The PDK used here is IHP SG13G2 with a modified .lib file: the timing, capacitance and power values were changed, while the .lef, .gds and wire RC files are unchanged. All results below are for the modified .lib, and differ from what the original PDK gives.

===== src/rtl/debug_dump_unit.sv =====
`default_nettype none
// ============================================================================
// Module   : debug_dump_unit
// Purpose  : UART-driven run/step/halt control with a PC/register/memory dump;
//            defining DBG_CYCLE_COUNT_EN appends a saturating cpu_enable cycle counter.
// Revision : 1.0
// ============================================================================
module debug_dump_unit #(
    parameter int DATA_W    = 32,
    parameter int NUM_REGS  = 32,
    parameter int MEM_WORDS = 32,
    parameter int ADDR_W    = 5
) (
    input  logic              CLK,
    input  logic              RESET,
    input  logic [7:0]        rx_data,
    input  logic              rx_valid,
    output logic [7:0]        tx_data,
    output logic              tx_valid,
    input  logic              tx_ready,
    input  logic              cpu_halt,
    input  logic [DATA_W-1:0] pc_value,
    output logic [ADDR_W-1:0] reg_addr,
    input  logic [DATA_W-1:0] reg_data,
    output logic [ADDR_W-1:0] mem_addr,
    input  logic [DATA_W-1:0] mem_data,
    output logic              cpu_enable,
    output logic              busy
);
    typedef enum logic [2:0] {
        IDLE, RUN, STEP, DUMP_PC, DUMP_REG, DUMP_MEM, DUMP_CNT, SEND
    } state_t;

    localparam int                c_bytes     = DATA_W / 8;
    localparam int                c_bc_w      = (c_bytes > 1) ? $clog2(c_bytes) : 1;
    localparam logic [c_bc_w-1:0] c_last_byte = c_bc_w'(c_bytes - 1);
    localparam logic [ADDR_W-1:0] c_last_reg  = ADDR_W'((NUM_REGS  > 0) ? NUM_REGS  - 1 : 0);
    localparam logic [ADDR_W-1:0] c_last_mem  = ADDR_W'((MEM_WORDS > 0) ? MEM_WORDS - 1 : 0);

`ifdef DBG_CYCLE_COUNT_EN
    localparam state_t c_after_mem = DUMP_CNT;
`else
    localparam state_t c_after_mem = IDLE;
`endif
    // Empty sections (parameter 0) are skipped at elaboration time.
    localparam state_t c_after_regs = (MEM_WORDS > 0) ? DUMP_MEM : c_after_mem;
    localparam state_t c_after_pc   = (NUM_REGS  > 0) ? DUMP_REG : c_after_regs;

    state_t              r_state, w_state_next;
    state_t              r_ret, w_ret_next;
    logic [DATA_W-1:0]   r_shift;
    logic [c_bc_w-1:0]   r_byte_cnt;
    logic                w_hs;
    logic                w_last_byte;

    assign w_hs        = tx_valid & tx_ready;
    assign w_last_byte = (r_byte_cnt == c_last_byte);
    assign tx_data     = r_shift[DATA_W-1 -: 8];
    assign cpu_enable  = (r_state == RUN) || (r_state == STEP);
    assign busy        = (r_state != IDLE);

`ifdef DBG_CYCLE_COUNT_EN
    logic [DATA_W-1:0] r_cycle_cnt;

    always_ff @(posedge CLK or posedge RESET) begin
        if (RESET) begin
            r_cycle_cnt <= '0;
        end else if (cpu_enable && (r_cycle_cnt != '1)) begin
            r_cycle_cnt <= r_cycle_cnt + DATA_W'(1);
        end
    end
`endif

    always_ff @(posedge CLK or posedge RESET) begin
        if (RESET) begin
            r_state <= IDLE;
            r_ret   <= IDLE;
        end else begin
            r_state <= w_state_next;
            r_ret   <= w_ret_next;
        end
    end

    always_comb begin
        w_state_next = r_state;
        w_ret_next   = r_ret;
        case (r_state)
            IDLE: begin
                if (rx_valid) begin
                    case (rx_data)
                        8'h63:   w_state_next = RUN;
                        8'h73:   w_state_next = STEP;
                        8'h64:   w_state_next = DUMP_PC;
                        default: w_state_next = IDLE;
                    endcase
                end
            end
            RUN:      if (cpu_halt) w_state_next = DUMP_PC;
            STEP:     w_state_next = DUMP_PC;
            DUMP_PC: begin
                w_state_next = SEND;
                w_ret_next   = c_after_pc;
            end
            DUMP_REG: begin
                w_state_next = SEND;
                w_ret_next   = (reg_addr == c_last_reg) ? c_after_regs : DUMP_REG;
            end
            DUMP_MEM: begin
                w_state_next = SEND;
                w_ret_next   = (mem_addr == c_last_mem) ? c_after_mem : DUMP_MEM;
            end
            DUMP_CNT: begin
                w_state_next = SEND;
                w_ret_next   = IDLE;
            end
            SEND:     if (w_hs && w_last_byte) w_state_next = r_ret;
            default:  w_state_next = IDLE;
        endcase
    end

    // Each DUMP_* cycle latches one word; tx_valid follows in the next cycle.
    // mem_addr already points at the word being latched, since the RAM has
    // seen it for at least one edge (reset at DUMP_PC, advanced at each latch).
    always_ff @(posedge CLK or posedge RESET) begin
        if (RESET) begin
            r_shift    <= '0;
            r_byte_cnt <= '0;
            tx_valid   <= 1'b0;
            reg_addr   <= '0;
            mem_addr   <= '0;
        end else begin
            case (r_state)
                DUMP_PC: begin
                    r_shift    <= pc_value;
                    r_byte_cnt <= '0;
                    tx_valid   <= 1'b1;
                    reg_addr   <= '0;
                    mem_addr   <= '0;
                end
                DUMP_REG: begin
                    r_shift    <= reg_data;
                    r_byte_cnt <= '0;
                    tx_valid   <= 1'b1;
                    if (reg_addr != c_last_reg) reg_addr <= reg_addr + ADDR_W'(1);
                end
                DUMP_MEM: begin
                    r_shift    <= mem_data;
                    r_byte_cnt <= '0;
                    tx_valid   <= 1'b1;
                    if (mem_addr != c_last_mem) mem_addr <= mem_addr + ADDR_W'(1);
                end
                DUMP_CNT: begin
`ifdef DBG_CYCLE_COUNT_EN
                    r_shift    <= r_cycle_cnt;
`else
                    r_shift    <= '0;
`endif
                    r_byte_cnt <= '0;
                    tx_valid   <= 1'b1;
                end
                SEND: begin
                    if (w_hs) begin
                        if (w_last_byte) begin
                            tx_valid <= 1'b0;
                        end else begin
                            r_shift    <= r_shift << 8;
                            r_byte_cnt <= r_byte_cnt + c_bc_w'(1);
                        end
                    end
                end
                default: ;
            endcase
        end
    end

endmodule
`default_nettype wire


===== config.mk =====
export PLATFORM = ihp-sg13g2
export DESIGN_NAME = debug_dump_unit
export DESIGN_NICKNAME = d
export VERILOG_FILES = /design/src/rtl/debug_dump_unit.sv
export SDC_FILE = /design/constraint.sdc
export NUM_CORES = 1
export LEC_CHECK = 0
export ABC_AREA = 1
export BUFFER_PORTS_ARGS = -buffer_cell sg13g2_buf_2
export CORE_MARGIN = 24
export CORE_UTILIZATION = 40
export CTS_BUF_LIST = sg13g2_buf_8
export DETAILED_ROUTE_END_ITERATION = 12
export LIB_FILES = /design/modified/sg13g2_stdcell_typ_1p20V_25C.lib
export PLACE_DENSITY_LB_ADDON = 0.15
export RECOVER_POWER = 25
export SLEW_MARGIN = 20
export SYNTH_ARGS = -nofsm -noshare
export SYNTH_HDL_FRONTEND = slang
export SYNTH_SLANG_ARGS = --single-unit

===== constraint.sdc =====
create_clock -name CLK -period 1 [get_ports CLK]
set_input_delay 0 -clock CLK [delete_from_list [all_inputs] [get_ports CLK]]
set_output_delay 0 -clock CLK [all_outputs]
set_load 0.005 [all_outputs]

===== ihp-sg13g2_excerpts/config.mk =====
# From ihp-sg13g2/config.mk (excerpt)
# The design's config.mk overrides what is set with ?=.
export DONT_USE_CELLS += \
sg13g2_lgcp_1 \
sg13g2_sighold \
sg13g2_slgcp_1 \
sg13g2_dfrbp_2
export IO_PLACER_V ?= Metal2
export IO_PLACER_H ?= Metal3
export MIN_ROUTING_LAYER    ?= Metal2
export MAX_ROUTING_LAYER    ?= Metal5

===== ihp-sg13g2_excerpts/tech.lef =====
# From ihp-sg13g2/lef/sg13g2_tech.lef (excerpt)
LAYER Metal2
  TYPE ROUTING ;
  DIRECTION VERTICAL ;
  PITCH 0.48 ;
  WIDTH 0.20 ;
END Metal2
LAYER Metal3
  TYPE ROUTING ;
  DIRECTION HORIZONTAL ;
  PITCH 0.42 ;
  WIDTH 0.20 ;
END Metal3
LAYER Metal4
  TYPE ROUTING ;
  DIRECTION VERTICAL ;
  PITCH 0.48 ;
  WIDTH 0.20 ;
END Metal4
LAYER Metal5
  TYPE ROUTING ;
  DIRECTION HORIZONTAL ;
  PITCH 0.42 ;
  WIDTH 0.20 ;
END Metal5
# From ihp-sg13g2/lef/sg13g2_stdcell.lef (excerpt)
SITE CoreSite
  CLASS CORE ;
  SIZE 0.48 BY 3.78 ;
END CoreSite

===== ihp-sg13g2_excerpts/setRC.tcl =====
# From ihp-sg13g2/setRC.tcl (excerpt)
# Resistance in kohm and capacitance in pF, per um of wire. Final timing uses extracted values instead.
set_layer_rc -layer Metal2 -resistance 2.53519E-03 -capacitance 1.69121E-04
set_layer_rc -layer Metal3 -resistance 1.54329E-03 -capacitance 1.82832E-04
set_layer_rc -layer Metal4 -resistance 6.31424E-04 -capacitance 1.66454E-04
set_layer_rc -layer Metal5 -resistance 6.84051E-04 -capacitance 8.57431E-05
set_wire_rc -signal -resistance 2.07259E-03 -capacitance 1.73072E-04
set_wire_rc -clock -resistance 2.48603E-03 -capacitance 1.44812E-04

===== ihp-sg13g2_excerpts/modified/cells.lib =====
/* modified .lib (not the original values) */
/* An excerpt, not the whole library; the values are the modified ones that the flow read. Cells:
   for some kinds of gate, the type with the most instances after synthesis of the first run. Some
   cells of the worst setup path after layout of the first run are included. Delay tables are given
   for some arcs of that path, cut to the rows and columns near its slews and loads. The other
   tables are samples, cut to their first index points. Other cells, attributes and tables are
   omitted. */
/* /design/modified/sg13g2_stdcell_typ_1p20V_25C.lib (modified) */
library (sg13g2_stdcell_typ_1p20V_25C) {
  delay_model : table_lookup;
  capacitive_load_unit (1,pf);
  leakage_power_unit : "1pW";
  time_unit : "1ns";
  voltage_unit : "1V";
  nom_voltage : 1.2;
  power_lut_template (POWER_7x7ds1) {
    variable_1 : input_transition_time;
    variable_2 : total_output_net_capacitance;
  }
  lu_table_template (TIMING_DELAY_7x7ds1) {
    variable_1 : input_net_transition;
    variable_2 : total_output_net_capacitance;
  }
  power_lut_template (passive_POWER_7x1ds1) {
    variable_1 : input_transition_time;
  }
  cell (sg13g2_a21oi_1) {
    area : 9.072;
    cell_leakage_power : 124.78;
    pin (Y) {
      direction : "output";
      function : "!((A1*A2)+B1)";
      timing () {
        related_pin : "A2";
        timing_sense : negative_unate;
        timing_type : combinational;
        cell_fall (TIMING_DELAY_7x7ds1) {
          index_1 ("0.0966, 0.174");
          index_2 ("0.001, 0.0234, 0.039");
          values ( \
            "0.0572949, 0.138711, 0.189698", \
            "0.0722502, 0.164259, 0.217299" \
          );
        }
      }
    }
    pin (A1) {
      direction : "input";
      capacitance : 0.00349615;
      rise_capacitance : 0.00346367;
      fall_capacitance : 0.00352863;
    }
    pin (A2) {
      direction : "input";
      capacitance : 0.00353741;
      rise_capacitance : 0.00359115;
      fall_capacitance : 0.00348367;
    }
    pin (B1) {
      direction : "input";
      capacitance : 0.00333882;
      rise_capacitance : 0.00342061;
      fall_capacitance : 0.00325704;
    }
  }
  cell (sg13g2_and3_1) {
    area : 12.7008;
    cell_leakage_power : 124.663;
    pin (X) {
      direction : "output";
      function : "(A*B*C)";
      timing () {
        related_pin : "A";
        timing_sense : positive_unate;
        timing_type : combinational;
        cell_rise (TIMING_DELAY_7x7ds1) {
          index_1 ("0.0186, 0.0966");
          index_2 ("0.001, 0.0234, 0.039");
          values ( \
            "0.0647283, 0.119166, 0.150819", \
            "0.087624, 0.142429, 0.17429" \
          );
        }
      }
    }
    pin (A) {
      direction : "input";
      capacitance : 0.00230751;
      rise_capacitance : 0.00230103;
      fall_capacitance : 0.00231398;
    }
    pin (B) {
      direction : "input";
      capacitance : 0.00228811;
      rise_capacitance : 0.00232644;
      fall_capacitance : 0.00224978;
    }
    pin (C) {
      direction : "input";
      capacitance : 0.00229546;
      rise_capacitance : 0.00234472;
      fall_capacitance : 0.0022462;
    }
  }
  cell (sg13g2_buf_1) {
    area : 7.2576;
    cell_leakage_power : 90.4599;
    pin (X) {
      direction : "output";
      function : "A";
      timing () {
        related_pin : "A";
        timing_sense : positive_unate;
        timing_type : combinational;
        cell_fall (TIMING_DELAY_7x7ds1) {
          index_1 ("0.0186, 0.0966, 0.174");
          index_2 ("0.001, 0.0234");
          values ( \
            "0.0426856, 0.0873917", \
            "0.0692399, 0.11513", \
            "0.085391, 0.132406" \
          );
        }
      }
    }
    pin (A) {
      direction : "input";
      capacitance : 0.00221812;
      rise_capacitance : 0.00224688;
      fall_capacitance : 0.00218937;
    }
  }
  cell (sg13g2_dfrbpq_1) {
    area : 48.9888;
    cell_leakage_power : 745.353;
    pin (Q) {
      direction : "output";
      function : "IQ";
      timing () {
        related_pin : "CLK";
        timing_sense : non_unate;
        timing_type : rising_edge;
        cell_rise (TIMING_DELAY_7x7ds1) {
          index_1 ("0.0186, 0.0966");
          index_2 ("0.001, 0.0234, 0.039");
          values ( \
            "0.157875, 0.223772, 0.267521", \
            "0.195822, 0.262299, 0.306165" \
          );
        }
      }
    }
    pin (CLK) {
      direction : "input";
      capacitance : 0.0034621;
      rise_capacitance : 0.00371169;
      fall_capacitance : 0.00317091;
      internal_power () {
        rise_power (passive_POWER_7x1ds1) {
          index_1 ("0.0186, 0.0966, 0.174");
          values ( \
            "0.00784323, 0.00756895, 0.0075877" \
          );
        }
      }
    }
    pin (D) {
      direction : "input";
      capacitance : 0.00177452;
      rise_capacitance : 0.00176191;
      fall_capacitance : 0.00178715;
    }
    pin (RESET_B) {
      direction : "input";
      capacitance : 0.00635832;
      rise_capacitance : 0.00637074;
      fall_capacitance : 0.00634798;
    }
    ff (IQ,IQN) {
      clear : "RESET_B'";
      clocked_on : "CLK";
      next_state : "D";
    }
  }
  cell (sg13g2_inv_1) {
    area : 5.4432;
    cell_leakage_power : 53.5527;
    pin (Y) {
      direction : "output";
      function : "!(A)";
      timing () {
        related_pin : "A";
        timing_sense : negative_unate;
        timing_type : combinational;
        cell_rise (TIMING_DELAY_7x7ds1) {
          index_1 ("0.0186, 0.0966, 0.174");
          index_2 ("0.001, 0.0234");
          values ( \
            "0.0141896, 0.0585789", \
            "0.027485, 0.0878915", \
            "0.0341269, 0.111111" \
          );
        }
      }
    }
    pin (A) {
      direction : "input";
      capacitance : 0.00301082;
      rise_capacitance : 0.00306516;
      fall_capacitance : 0.0029565;
    }
  }
  cell (sg13g2_nand2_1) {
    area : 7.2576;
    cell_leakage_power : 93.4324;
    pin (Y) {
      direction : "output";
      function : "!(A*B)";
      timing () {
        related_pin : "B";
        timing_sense : negative_unate;
        timing_type : combinational;
        cell_fall (TIMING_DELAY_7x7ds1) {
          index_1 ("0.0186, 0.0966, 0.174");
          index_2 ("0.001, 0.0234");
          values ( \
            "0.0294512, 0.107667", \
            "0.0501433, 0.13865", \
            "0.0621358, 0.164942" \
          );
        }
      }
      internal_power () {
        related_pin : "B";
        rise_power (POWER_7x7ds1) {
          index_1 ("0.0186, 0.0966");
          index_2 ("0.001, 0.0234, 0.039");
          values ( \
            "0.00187979, 0.00202197, 0.00199818", \
            "0.00173278, 0.00189078, 0.00189579" \
          );
        }
      }
    }
    pin (A) {
      direction : "input";
      capacitance : 0.00303023;
      rise_capacitance : 0.00307402;
      fall_capacitance : 0.00298643;
    }
    pin (B) {
      direction : "input";
      capacitance : 0.00312703;
      rise_capacitance : 0.00325083;
      fall_capacitance : 0.00300321;
    }
  }
  cell (sg13g2_nor2_1) {
    area : 7.2576;
    cell_leakage_power : 97.8497;
    pin (Y) {
      direction : "output";
      function : "!(A+B)";
      timing () {
        related_pin : "B";
        timing_sense : negative_unate;
        timing_type : combinational;
        cell_fall (TIMING_DELAY_7x7ds1) {
          index_1 ("0.0186, 0.0966, 0.174");
          index_2 ("0.001, 0.0234");
          values ( \
            "0.0155765, 0.0523558", \
            "0.0306695, 0.0850445", \
            "0.038726, 0.109451" \
          );
        }
      }
      internal_power () {
        related_pin : "B";
        rise_power (POWER_7x7ds1) {
          index_1 ("0.0186, 0.0966");
          index_2 ("0.001, 0.0234, 0.039");
          values ( \
            "0.00148145, 0.00175854, 0.0017602", \
            "0.00142613, 0.00159055, 0.00161411" \
          );
        }
      }
    }
    pin (A) {
      direction : "input";
      capacitance : 0.00361841;
      rise_capacitance : 0.00358449;
      fall_capacitance : 0.00365232;
    }
    pin (B) {
      direction : "input";
      capacitance : 0.00347368;
      rise_capacitance : 0.0035614;
      fall_capacitance : 0.00338595;
    }
  }
  cell (sg13g2_o21ai_1) {
    area : 9.072;
    cell_leakage_power : 148.169;
    pin (Y) {
      direction : "output";
      function : "!((A1+A2)*B1)";
      timing () {
        related_pin : "A1";
        timing_sense : negative_unate;
        timing_type : combinational;
        cell_rise (TIMING_DELAY_7x7ds1) {
          index_1 ("0.0186, 0.0966");
          index_2 ("0.001, 0.0234, 0.039");
          values ( \
            "0.051468, 0.172193, 0.254858", \
            "0.0734182, 0.197145, 0.280027" \
          );
        }
      }
    }
    pin (A1) {
      direction : "input";
      capacitance : 0.00364127;
      rise_capacitance : 0.00374131;
      fall_capacitance : 0.00354123;
    }
    pin (A2) {
      direction : "input";
      capacitance : 0.00360785;
      rise_capacitance : 0.00380974;
      fall_capacitance : 0.00340595;
    }
    pin (B1) {
      direction : "input";
      capacitance : 0.0034664;
      rise_capacitance : 0.00356359;
      fall_capacitance : 0.00336921;
    }
  }
  cell (sg13g2_xor2_1) {
    area : 14.5152;
    cell_leakage_power : 190.362;
    pin (X) {
      direction : "output";
      function : "(A^B)";
      timing () {
        related_pin : "A";
        timing_sense : non_unate;
        timing_type : combinational;
        cell_rise (TIMING_DELAY_7x7ds1) {
          index_1 ("0.0186, 0.0966, 0.174");
          index_2 ("0.001, 0.0234, 0.039");
          values ( \
            "0.0422829, 0.13728, 0.202344", \
            "0.0628845, 0.161112, 0.226387", \
            "0.075492, 0.181174, 0.246995" \
          );
        }
      }
    }
    pin (A) {
      direction : "input";
      capacitance : 0.00746885;
      rise_capacitance : 0.00755775;
      fall_capacitance : 0.00737994;
    }
    pin (B) {
      direction : "input";
      capacitance : 0.00667629;
      rise_capacitance : 0.0067818;
      fall_capacitance : 0.00657079;
    }
  }
}

The following results are with the modified .lib, not the original.
# After elaboration in Yosys (flattened, before gate mapping)
# Index checks and enable logic that the tools add are counted.
[totals] register_bits=51 inputBits=109 out_inout_bits=21 word_cells=71
[classes] addsub=3 n_eq_ne=23 mux=21 bitwise=1 reduce_logical=16
[op_table] op="one-hot mux 32 bit (5 select lines)" count=1
[op_table] op="two-way mux 32 bit" count=2
[op_table] op="== test 8 x 7 -> 1 bit, second input constant" count=3
[op_table] op="one-hot mux 5 bit (2 select lines)" count=2
[op_table] op="!= test 2 bit, second input constant" count=8
[op_table] op="one-hot mux 3 bit (5 select lines)" count=1
[op_table] op="== test 3 bit, second input constant" count=4
[op_table] op="two-way mux 3 bit" count=4
[op_table] op="one-hot mux 3 bit (4 select lines)" count=1
[op_table] op="AND reduction 3 bit" count=4
[op_table] op="adder 5 x 1 -> 5 bit, second input constant" count=2
[op_table] op="== test 5 bit, second input constant" count=2
[op_table] op="two-way mux 5 bit" count=2
[op_table] op="!= test 5 bit, second input constant" count=2
[op_table] op="== test 3 x 2 -> 1 bit, second input constant" count=2
[op_table] op="one-hot mux 2 bit (3 select lines)" count=1
[op_table] op="nonzero test 2 bit" count=3
[op_table] op="nonzero test 5 bit" count=1
[op_table] op="two-way mux 2 bit" count=2
[op_table] op="one-hot mux 2 bit (2 select lines)" count=1
[op_table] op="AND reduction 2 bit" count=2
[op_table] op="nonzero test 4 bit" count=1
[op_table] op="OR reduction 4 bit" count=1
[op_table] op="== test 3 x 1 -> 1 bit, second input constant" count=1
[op_table] op="9 further kinds" count=11

# Longest topological paths before layout
# Gate-level depths: netlist of the first run.
[logic_depth] word_depth=4 mapped_depth=9 depth_no_buf=8

# Worst setup path after synthesis of the first run
# No wires, ideal clock.
[synth_timing] path_type="register -> register" startpoint="reg reg_addr[0]" endpoint="reg reg_addr[2]" setup_ns=0.117 t_arrival_ns=0.683 required_ns=0.883 path_slack_ns=0.199 stages_incl_launch_ff=7 path_buffers=0 synth_period_minus_slack_ns=0.801 path_cell_list="dfrbpq_1 -> nand3_1 -> nor3_1 -> nor2_1 -> nor2_1 -> nand2_1 -> nand2_1"
[synth_between] elab_chain_cells=3 elab_cells_between_ends=6 classes_between="add/sub (1); eq/ne (2); mux (2); reduce/logical (1)"
[synth_rtl] element="start: declaration" line_no="23" text="output logic [ADDR_W-1:0] reg_addr,"
[synth_rtl] element="start signal: assignment" line_no="144" text="if (reg_addr != c_last_reg) reg_addr <= reg_addr + ADDR_W'(1);"
[synth_rtl] element="adder 5 x 1 -> 5 bit or != test 5 bit (tied branches)" line_no="144"
[synth_rtl] element="two-way mux 5 bit or != test 2 bit (tied branches)"
[synth_rtl] element="one-hot mux 5 bit (2 select lines) or AND reduction 2 bit (tied branches)"
# Parallel ways exist; a longest one is shown, timed or not. The select of a mux whose other input is x is not followed.
# A chain may end at the register's enable or synchronous reset.

# Worst setup path in the final report of the first run
[layout_timing] startpoint="reg r_state[1]" endpoint="reg r_shift[20]"
[layout_between] elab_chain_cells=3 elab_cells_between_ends=10 classes_between="eq/ne (7); mux (1); reduce/logical (2)"
[layout_rtl] element="start: declaration" line_no="49" text="state_t r_state, w_state_next;"
[layout_rtl] element="start signal: assignment" line_no="79" text="r_state <= w_state_next;"
[layout_rtl] element="== test 3 bit or == test 3 x 2 -> 1 bit (tied branches)" line_no="132" text="case (r_state)"
[layout_rtl] element="nonzero test 5 bit (no source line) or != test 2 bit (tied branches)"
[layout_rtl] element="AND reduction 3 bit (no source line)"
[layout_rtl] element="end signal: assignment" line_no="134" text="r_shift <= pc_value;"
[layout_rtl] element="end signal: assignment" line_no="141" text="r_shift <= reg_data;"
[layout_rtl] element="end signal: assignment" line_no="147" text="r_shift <= mem_data;"
[layout_rtl] element="end: declaration" line_no="51" text="logic [DATA_W-1:0] r_shift;"
# Parallel ways exist; a longest one is shown, timed or not.

# The excerpt's cells in the synthesized netlist of the first run
[synth_cells_by_type] cell="nor2_1" count=104 area_um2=754.8
[synth_cells_by_type] cell="nand2_1" count=87 area_um2=631.4
[synth_cells_by_type] cell="dfrbpq_1" count=50 area_um2=2449.4
[synth_cells_by_type] cell="a21oi_1" count=47 area_um2=426.4
[synth_cells_by_type] cell="buf_1" count=16 area_um2=116.1
[synth_cells_by_type] cell="inv_1" count=14 area_um2=76.2
[synth_cells_by_type] cell="and3_1" count=8 area_um2=101.6
[synth_cells_by_type] cell="xor2_1" count=2 area_um2=29.0
[synth_cells_by_type] cell="o21ai_1" count=2 area_um2=18.1
[synth_cells_by_type] cell="types not in the excerpt (15)" count=92 area_um2=924.7
[synth_cells_by_type] cell="total" count=422 area_um2=5527.9

# Cell delays on the worst setup path of the routed design of the first run
# With extracted wires. A load is pins plus wire; the timer also models wire resistance, so a delay can differ from the table's value at that load.
[layout_launch] path_type="register -> register" launch_clock_arrival_ns=0.1376
[layout_arcs] cell="dfrbpq_1" pins="CLK to Q" edge_in_out="rise to rise" wire_delay_in_ns=0.0000 input_slew_ns=0.0269 fanout=4 output_load_pF=0.0178 arc_delay_ns=0.2113 t_out_ns=0.3489
[layout_arcs] cell="nand2_1" pins="B to Y" edge_in_out="rise to fall" wire_delay_in_ns=0.0002 input_slew_ns=0.0809 fanout=2 output_load_pF=0.0077 arc_delay_ns=0.0718 t_out_ns=0.4208
[layout_arcs] cell="buf_1" pins="A to X" edge_in_out="fall to fall" wire_delay_in_ns=0.0001 input_slew_ns=0.0520 fanout=3 output_load_pF=0.0157 arc_delay_ns=0.0837 t_out_ns=0.5046
[layout_arcs] cell="nor2_2" pins="B to Y" edge_in_out="fall to rise" wire_delay_in_ns=0.0001 input_slew_ns=0.0465 fanout=4 output_load_pF=0.0247 arc_delay_ns=0.0817 t_out_ns=0.5864
[layout_arcs] cell="buf_1" pins="A to X" edge_in_out="rise to rise" wire_delay_in_ns=0.0004 input_slew_ns=0.0834 fanout=7 output_load_pF=0.0396 arc_delay_ns=0.1522 t_out_ns=0.7389
[layout_arcs] cell="a21oi_1" pins="A2 to Y" edge_in_out="rise to fall" wire_delay_in_ns=0.0013 input_slew_ns=0.1348 fanout=1 output_load_pF=0.0040 arc_delay_ns=0.0761 t_out_ns=0.8163
[layout_arcs] cell="nand2_1" pins="B to Y" edge_in_out="fall to rise" wire_delay_in_ns=0.0000 input_slew_ns=0.0437 fanout=1 output_load_pF=0.0088 arc_delay_ns=0.0493 t_out_ns=0.8656
[layout_arcs] cell="nor2_1" pins="B to Y" edge_in_out="rise to fall" wire_delay_in_ns=0.0002 input_slew_ns=0.0429 fanout=1 output_load_pF=0.0052 arc_delay_ns=0.0283 t_out_ns=0.8940
[layout_arcs] cell="nor2_1" pins="B to Y" edge_in_out="fall to rise" wire_delay_in_ns=0.0000 input_slew_ns=0.0261 fanout=1 output_load_pF=0.0033 arc_delay_ns=0.0364 t_out_ns=0.9304
[layout_capture] t_arrival_ns=0.9304 required_ns=1.0198 path_slack_ns=0.0893

The following results are with the modified .lib, not the original.
==> results_dict.tcl, run 1 <==
set metrics [dict create \
    gr-total-overflow 0 \
    ys_ff_latch 50 \
    rr_startpoint "r_state[1]$_DFFE_PP0P_" \
    clk_latency_ns 0.14 \
    crit_path_max_fanout 7 \
    cts.sinks 50 \
    maxSlewViolCount 0 \
    metal2Wirelength_um 7750 \
    syn_area_mm2 0.00553 \
    hold_class "in2reg" \
    fin_crit_sh_pct 91.1 \
    fmax_mhz 1100 \
    drv_fanout 0 \
    dieArea_mm2 0.0274 \
    clkPwrFrac_pct 34.0 \
    outcome "completed" \
    setup_viol 0 \
    slowest_stage "dfrbpq_1" \
    track_usage_pct 7.13 \
    ctsHoldBuffers 0 \
    core_area_mm2 0.0133 \
    grt_pass1_wl_um 21700 \
    syn_inst 422 \
    hold_depth 5 \
    pwr-share-comb_pct 7.3 \
    p_sw_share_pct 20.7 \
    ant_nets 0 \
    portBuffers 129 \
    tightest_slew_ns 0.220 \
    worstHoldStart "mem_data[9]" \
    dp_hpwl_um 12400 \
    syn-num-nets 531 \
    wl_metal3_um 6700 \
    die_h_um 166 \
    peakVddDrop_mv 7.38 \
    die_x_um 166 \
    area_delta_synth_final_pct 28.1 \
    rr_worst_depth 8 \
    slew_headroom_pct 91.2 \
    reg2reg_slack_ns 0.09 \
    post-cts-setup-buffer-count 0 \
    drc 0 \
    wl_metal4_um 76 \
    synth_area_per_cell_um2 13.1 \
    fin_crit_ns 0.911 \
    clk_path_buf_depth 2 \
    layout.nets 689 \
    gp_congestion 0.564 \
    start_util_pct 41.6 \
    p_leak_nw 522 \
    antenna_found_initial 0 \
    worstPathCellList "nand2_1 -> buf_1 -> nor2_2 -> buf_1 -> a21oi_1 -> nand2_1 -> nor2_1 -> nor2_1" \
    ys.warnings.count 1 \
    cp-end-kind "flip-flop" \
    wire_per_inst_um 24.9 \
    antenna_cells 0 \
    finalSetupTns_ns 0 \
    power_frac_seq_pct 58.7 \
    path_clk_slew_ns 0.03 \
    rr_endpoint "r_shift[20]$_DFFE_PP0P_" \
    h-tree-depth 3 \
    drv_cap 0 \
    dr_total_vias 3087 \
    fin_util_pct 53.3 \
    fill_cells 802 \
    finalClockSkew_ns 0.00239 \
    p_int_mw 2.62 \
    hold_end "r_shift[9]$_DFFE_PP0P_" \
    yosysSeqAreaShare_pct 44.3 \
    tapCellCount 0 \
    worstSetupStartpointType "flip-flop" \
    std_cell_rows 30 \
    required_ns 1.02 \
    tritoncts "done" \
    postRouteWirelength_um 14500 \
    path_class "reg2reg" \
    grt_max_degree 9 \
    rsz0062_at_grt "no" \
    ys_types 24 \
    drive_gt1_share_pct 27.7 \
    hold_viol_final 0 \
    drtIter0Drc 125 \
    cp_num_buf_inv 2 \
    power_mw 3.30 \
    worst_ep_arrival_time_ns 0.93 \
    numCtsBuffers 9 \
    path_delay_family "simple AND/OR/NAND/NOR gates" \
    io-pin-count 130 \
    root_buffer "buf_8" \
    drt_pass1_iterations 4 \
    final_cell_mix "buf_2 (140), nor2_1 (104), nand2_1 (87)" \
    switchingPower_mw 0.684 \
    grt_pass1_vias 3248 \
    avgViaCountPerCell 5.29 \
    crit_path_max_incr_delay_ns 0.21 \
    final_common_cell "buf_2" \
    powerDensity_mw_per_mm2 466 \
]
routing by layer:
metal,up-vias,share of wire [%],global-route usage (%)
Metal5,-,0,0
Metal3,21,46,11.9
Metal4,0,0.52,0
Metal1,1711,-,-
Metal2,1355,53,17.3
kinds of logic (layout without fill, tap and decap cells):
kind of cell	after synthesis	count (layout)	synth area share, %
xor+xnor	3	3	0.788
compound gates	67	67	11.6
simple gates	260	260	37.2
flops	50	50	44.3
buf+inv	42	204	6.11
worst max-delay path by stage:
stage	startpoint	end	cells after the start
3_3_place_gp	r_state[2]$_DFFE_PP0P_	r_shift[13]$_DFFE_PP0P_	8
4_1_cts	r_state[2]$_DFFE_PP0P_	r_shift[13]$_DFFE_PP0P_	8
2_1_floorplan	RESET	mem_addr[0]$_DFFE_PP0P_	1
6_report	r_state[1]$_DFFE_PP0P_	r_shift[20]$_DFFE_PP0P_	8
5_1_grt	r_state[1]$_DFFE_PP0P_	r_shift[20]$_DFFE_PP0P_	8
3_5_place_dp	r_state[2]$_DFFE_PP0P_	r_shift[13]$_DFFE_PP0P_	8
metrics by stage:
stage	hold WS (ns)	worst slack (ns)	cell area, um^2	instances
floorplan	0.161	0.0401	5530	422
global placement	0.220	0.0869	6830	569
detailed placement	0.223	0.0593	6830	569
CTS	0.0734	0.0427	7070	584
global route	0.0739	0.00747	7080	584
finish	0.0830	0.0893	7080	584
cell type report:
type | instances | area [um^2] | share of cell area [%]
Clock inverter | 6 | 32.7 | 0.461
Inverter | 17 | 105 | 1.49
Timing Repair Buffer | 172 | 1530 | 21.6
Clock buffer | 9 | 212 | 3.00
Sequential cell | 50 | 2450 | 34.6
Multi-Input combinational cell | 330 | 2750 | 38.8
power by group through the flow:
stage | combinational [mW] | sequential (mW) | clock [mW]
2_1_floorplan | 0.0885 | 1.95 | 0
3_3_place_gp | 0.237 | 1.95 | 0
3_5_place_dp | 0.244 | 1.95 | 0
4_1_cts | 0.245 | 1.94 | 1.14
5_1_grt | 0.268 | 1.94 | 1.22
6_report | 0.242 | 1.94 | 1.12
timing repair:
item	in CTS	in global routing
setup endpoints to repair	0	20
resized for setup	0	3
endpoints found under the hold margin	0	0
Yosys cell counts:
cell / number / share of area, %
a21o_1: 2 / 0.46
a21oi_1: 47 / 7.7
a22oi_1: 16 / 3.1
and3_1: 8 / 1.8
buf_1: 16 / 2.1
buf_2: 6 / 0.98
buf_4: 1 / 0.26
buf_8: 2 / 0.85
dfrbpq_1: 50 / 44
inv_1: 14 / 1.4
inv_2: 1 / 0.13
inv_4: 2 / 0.39
nand2_1: 87 / 11
nand2_2: 3 / 0.59
nand2b_1: 2 / 0.33
nand3_1: 9 / 1.5
nand3b_1: 1 / 0.23
nor2_1: 104 / 14
nor2_2: 2 / 0.39
nor2b_1: 39 / 6.4
nor3_1: 5 / 0.82
o21ai_1: 2 / 0.33
xnor2_1: 1 / 0.26
xor2_1: 2 / 0.53
state kept, by name, summed over array words and instances (netlist names):
register    count
mem_addr        5
r_shift        32
r_ret           2
r_byte_cnt      2
reg_addr        5
tx_valid        1
r_state         3
worst min-delay path: stages:
cell     delay (ns)
buf_2          0.04
a21oi_1        0.04
nand2_1        0.03
nor2_1         0.02
nor2_1         0.03
No activity file was read; power rests on OpenSTA's default activity.
==> run 2: changes to the inputs <==
CELL_PAD_IN_SITES_DETAIL_PLACEMENT = 1   (was unset)
CELL_PAD_IN_SITES_GLOBAL_PLACEMENT = 2   (was unset)
CORE_UTILIZATION = 27   (was 40)
The following results are with the modified .lib, not the original.
==> run 2 against run 1 <==
  * Flip-flop and latch count unchanged
  * Fmax grew 0.69%
  * Register-to-register slack about the same
  * Critical path depth stayed put
  * Combinational power about the same
  * Largest cell class unchanged
  * Critical path type unchanged
  * Wire length increased by 16%
  * Clock power is 4% higher
  * Via count increased by 1.6%
  * Hold slack got worse by 0.0011 ns
==> results_dict.tcl, run 2 (synthesis results as in run 1) <==
set metrics [dict create \
    wire_per_inst_um 28.2 \
    slew_headroom_pct 93.2 \
    tritoncts "done" \
    layout.nets 700 \
    dp_hpwl_um 14200 \
    clk_latency_ns 0.14 \
    rsz0062_at_grt "no" \
    required_ns 1.02 \
    h-tree-depth 3 \
    numCtsBuffers 9 \
    path_class "reg2reg" \
    setup_viol 0 \
    top_usage_layer "Metal2" \
    portBuffers 129 \
    powerDensity_mw_per_mm2 462 \
    ant_nets 0 \
    tapCellCount 0 \
    std_cell_rows 37 \
    worstSetupStartpointType "flip-flop" \
    maxSlewViolCount 0 \
    avgViaCountPerCell 5.27 \
    clk_path_buf_depth 2 \
    path_clk_slew_ns 0.03 \
    final_common_cell "buf_2" \
    reg2reg_slack_ns 0.1 \
    root_buffer "buf_8" \
    drive_gt1_share_pct 28.1 \
    grt_pass1_wl_um 25400 \
    final_cell_mix "buf_2 (136), nor2_1 (104), nand2_1 (86)" \
    drv_cap 0 \
    fin_crit_sh_pct 90.4 \
    layout_setup_ws_ns 0.0955 \
    grt_max_degree 9 \
    crit_path_max_fanout 8 \
    gp_congestion 0.555 \
    rr_startpoint "r_state[1]$_DFFE_PP0P_" \
    use_metal4_pct 0 \
    cp-end-kind "flip-flop" \
    drtIter0Drc 82 \
    die_x_um 191 \
    p_leak_nw 966 \
    peakVddDrop_mv 6.72 \
    track_usage_pct 6.28 \
    largest_reg_flops 32 \
    dr_total_vias 3137 \
    metal2_usage_pct 15.2 \
    gr-usage-metal3_pct 10.4 \
    worst_ep_arrival_time_ns 0.92 \
    multi_input_area_mm2 0.00275 \
    dp_slack_ns 0.0351 \
    fin_crit_ns 0.904 \
    die_h_um 191 \
    reg_top3 "r_shift x32, mem_addr x5, reg_addr x5" \
    finalClockSkew_ns 0.00256 \
    seq_area_mm2 0.00245 \
    area_delta_synth_final_pct 30.9 \
    hold_class "in2reg" \
    drv_fanout 0 \
    core_area_mm2 0.0200 \
    postRouteWirelength_um 16800 \
    gr-total-overflow 0 \
    ctsHoldBuffers 0 \
    worstHoldStart "reg_data[6]" \
    fill_cells 1568 \
    finalSetupTns_ns 0 \
    grt_pass1_vias 3613 \
    dieArea_mm2 0.0365 \
    hold_viol_final 0 \
    tightest_slew_ns 0.169 \
    io-pin-count 130 \
    largest-register "r_shift" \
    outcome "completed" \
    cts.sinks 50 \
    antenna_cells 0 \
    fmax_mhz 1110 \
    drc 0 \
    antenna_found_initial 0 \
    start_util_pct 27.6 \
    drt_pass1_iterations 4 \
    crit_start "r_state[1]$_DFFE_PP0P_" \
]
## run 2: changes by cell type in the layout (fill, tap and decap cells not counted)
cell and delta:
buf_1 +7, buf_2 -4, buf_4 +6, buf_8 +2
nand2_1 -1, nand2_2 +1
## run 2: path summary, 6_finish.rpt
check	to	cells past startpoint
max	r_shift[7]$_DFFE_PP0P_	8
min	r_shift[6]$_DFFE_PP0P_	4
max reg2reg	r_shift[7]$_DFFE_PP0P_	8
min reg2reg	r_byte_cnt[1]$_DFFE_PP0P_	2
max in group asynchronous	r_shift[26]$_DFFE_PP0P_	4
min in group asynchronous	reg_addr[0]$_DFFE_PP0P_	2
## run 2: power by group
part           internal (mW)  switching (mW)
registers               1.92          0.0183
clock network          0.563           0.597
logic                  0.136           0.109
## run 2: routing by layer
metal	vias up	routed length, um
Metal1	1732	-
Metal2	1387	9100
Metal3	18	7610
Metal4	0	99
Metal5	-	0
## run 2: layout make-up
class                      count  share of cell area, %
multi-input combinational    330                   38.0
sequential                    50                   33.9
timing repair buffer         183                   23.2
clock buffer                   9                   2.93
inverter                      17                   1.45
clock inverter                 6                  0.451
## run 2: worst max-delay path, stage by stage, from the launching register on
cell      delay, ns
dfrbpq_1       0.22
nand2_2        0.08
nand2_1        0.07
nand2_1        0.06
nand2_2        0.07
buf_4          0.11
buf_4          0.09
nor2_1         0.03
a21oi_1        0.04
## run 2: repair_timing
action                                  4_1_cts  5_1_grt
endpoints found under the setup margin        0       29
gates resized for setup                       0        4
setup buffers                                 0        1
## run 2: stage by stage
stage	util [%]	area, um^2	cells	power (mW)	hold slack [ns]
after floorplan	-	5530	422	2.04	0.161
after global placement	34.9	6980	579	2.20	0.225
after detailed placement	34.9	6980	579	2.20	0.226
after CTS	36.1	7230	594	3.39	0.0693
after global routing	36.2	7240	595	3.50	0.0777
final	36.2	7240	595	3.34	0.0820
==> run 3: changes to the inputs <==
==> constraint.sdc (replaced) <==
create_clock -name CLK -period 1 [get_ports CLK]
set_input_delay 0 -clock CLK [delete_from_list [all_inputs] [get_ports CLK]]
set_output_delay 0 -clock CLK [all_outputs]
set_load 0.02 [all_outputs]
The following results are with the modified .lib, not the original.
==> run 3 against run 2 <==
  * Flip-flop and latch count unchanged
  * Cell area is essentially flat
  * Utilization barely moved
  * Wire length is essentially flat
  * Global-route usage stayed put
  * Register-to-register slack about the same
  * Non-clock buffer count unchanged
  * Critical path depth unchanged
  * Via count about the same
  * Fmax decreased by 0.15%
  * Sequential share of layout area about the same
  * Combinational power increased by 3%
==> results_dict.tcl, run 3 (synthesis results as in run 1) <==
set metrics [dict create \
    die_h_um 191 \
    postRouteWirelength_um 16800 \
    worstSetupStartpointType "flip-flop" \
    p_leak_nw 966 \
    power_frac_seq_pct 57.8 \
    fin_crit_sh_pct 90.6 \
    fmax_mhz 1100 \
    crit_path_max_fanout 8 \
    avgViaCountPerCell 5.27 \
    cts.sinks 50 \
    p_int_mw 2.62 \
    io-pin-count 130 \
    dieArea_mm2 0.0365 \
    peakVddDrop_mv 6.72 \
    tightest_slew_ns 0.201 \
    cp-end-kind "flip-flop" \
    switchingPower_mw 0.731 \
    dp.cells 579 \
    reg_top3 "r_shift x32, mem_addr x5, reg_addr x5" \
    clk_latency_ns 0.14 \
    ant_nets 0 \
    clkPwrFrac_pct 34.6 \
    h-tree-depth 3 \
    core_area_mm2 0.0200 \
    die_x_um 191 \
    numCtsBuffers 9 \
    gr-total-overflow 0 \
    tapCellCount 0 \
    wire_per_inst_um 28.2 \
    drive_gt1_share_pct 28.2 \
    setup_viol 0 \
    powerDensity_mw_per_mm2 463 \
    ctsHoldBuffers 0 \
    final_common_cell "buf_2" \
    largest-register "r_shift" \
    p_sw_share_pct 21.8 \
    dr_total_vias 3136 \
    drc 0 \
    tritoncts "done" \
    root_buffer "buf_8" \
    outcome "completed" \
    portBuffers 129 \
    layout.nets 700 \
    std_cell_rows 37 \
    start_util_pct 27.6 \
    path_clk_slew_ns 0.03 \
    drv_fanout 0 \
    path_class "reg2reg" \
    final_cell_mix "buf_2 (138), nor2_1 (104), nand2_1 (86)" \
    finalSetupTns_ns 0 \
    antenna_found_initial 0 \
    antenna_cells 0 \
    slew_headroom_pct 92.0 \
    pwr-share-comb_pct 7.6 \
    grt_max_degree 9 \
    hold_class "in2reg" \
    largest_reg_flops 32 \
    hold_viol_final 0 \
    grt_pass1_vias 3613 \
    dp_hpwl_um 14200 \
    drt_pass1_iterations 4 \
    grt_pass1_wl_um 25400 \
    track_usage_pct 6.28 \
    finalClockSkew_ns 0.00255 \
    rsz0062_at_grt "no" \
    area_delta_synth_final_pct 30.8 \
    drtIter0Drc 85 \
    drv_cap 0 \
    required_ns 1.02 \
    worst_ep_arrival_time_ns 0.92 \
    clk_path_buf_depth 2 \
    gp_congestion 0.555 \
    fin_crit_ns 0.906 \
    maxSlewViolCount 0 \
    fin_cells 595 \
]
==> run 3: cell types whose count changed in the layout (fill, tap and decap cells not counted) <==
| cell | before | now |
|---|---|---|
| buf_2 | 136 | 138 |
| buf_1 | 36 | 35 |
| buf_4 | 8 | 7 |
==> run 3: final cells by class <==
cell class | count | area (um^2)
Multi-Input combinational cell | 330 | 2750
Timing Repair Buffer | 183 | 1680
Sequential cell | 50 | 2450
Clock buffer | 9 | 212
Inverter | 17 | 105
Fill cell | 1567 | 12800
Clock inverter | 6 | 32.7
==> run 3: worst paths after layout <==
check,from,end,slack [ns],depth (start not counted)
setup / recovery,r_state[1]$_DFFE_PP0P_,r_shift[7]$_DFFE_PP0P_,0.09,8
hold / removal,reg_data[6],r_shift[6]$_DFFE_PP0P_,0.08,4
setup reg to reg,r_state[1]$_DFFE_PP0P_,r_shift[7]$_DFFE_PP0P_,0.09,8
hold reg to reg,r_byte_cnt[1]$_DFFE_PP0P_,r_byte_cnt[1]$_DFFE_PP0P_,0.27,2
max in group asynchronous,RESET,r_shift[15]$_DFFE_PP0P_,0.46,4
min in group asynchronous,RESET,reg_addr[0]$_DFFE_PP0P_,0.16,2
==> run 3: metrics by stage <==
stage | worst slack, ns | cell area (um^2) | hold WS [ns] | power, mW | utilization [%]
floorplan | 0.0401 | 5530 | 0.161 | 2.04 | -
global placement | 0.0716 | 6980 | 0.225 | 2.21 | 34.9
detailed placement | 0.0351 | 6980 | 0.226 | 2.21 | 34.9
CTS | 0.0205 | 7230 | 0.0693 | 3.40 | 36.1
global route | 0.00425 | 7230 | 0.0777 | 3.51 | 36.2
finish | 0.0942 | 7230 | 0.0823 | 3.35 | 36.2
==> run 3: metal layers <==
metal,global-route usage (%),vias up,wire length (um)
Metal2,15.2,1386,9100
Metal1,-,1732,-
Metal3,10.4,18,7610
Metal4,0,0,99
Metal5,0,-,0
==> run 3: timing repair <==
action                     in CTS  in global routing
setup buffers                   0                  1
gates resized for setup         0                  4
setup endpoints to repair       0                 29
hold endpoints to repair        0                  0
==> run 3: worst max-delay path, cell delays in order (launching register included) <==
cell      delay (ns)
dfrbpq_1        0.22
nand2_2         0.08
nand2_1         0.07
nand2_1         0.06
nand2_2         0.07
buf_4           0.11
buf_4           0.09
nor2_1          0.03
a21oi_1         0.04
==> run 3: power by group through the flow <==
stage / Combinational, mW / Clock [mW] / Sequential, mW
3_5_place_dp: 0.258 / 0 / 1.95
6_report: 0.253 / 1.16 / 1.94
4_1_cts: 0.260 / 1.20 / 1.94
5_1_grt: 0.278 / 1.29 / 1.94
2_1_floorplan: 0.0974 / 0 / 1.95
3_3_place_gp: 0.253 / 0 / 1.95
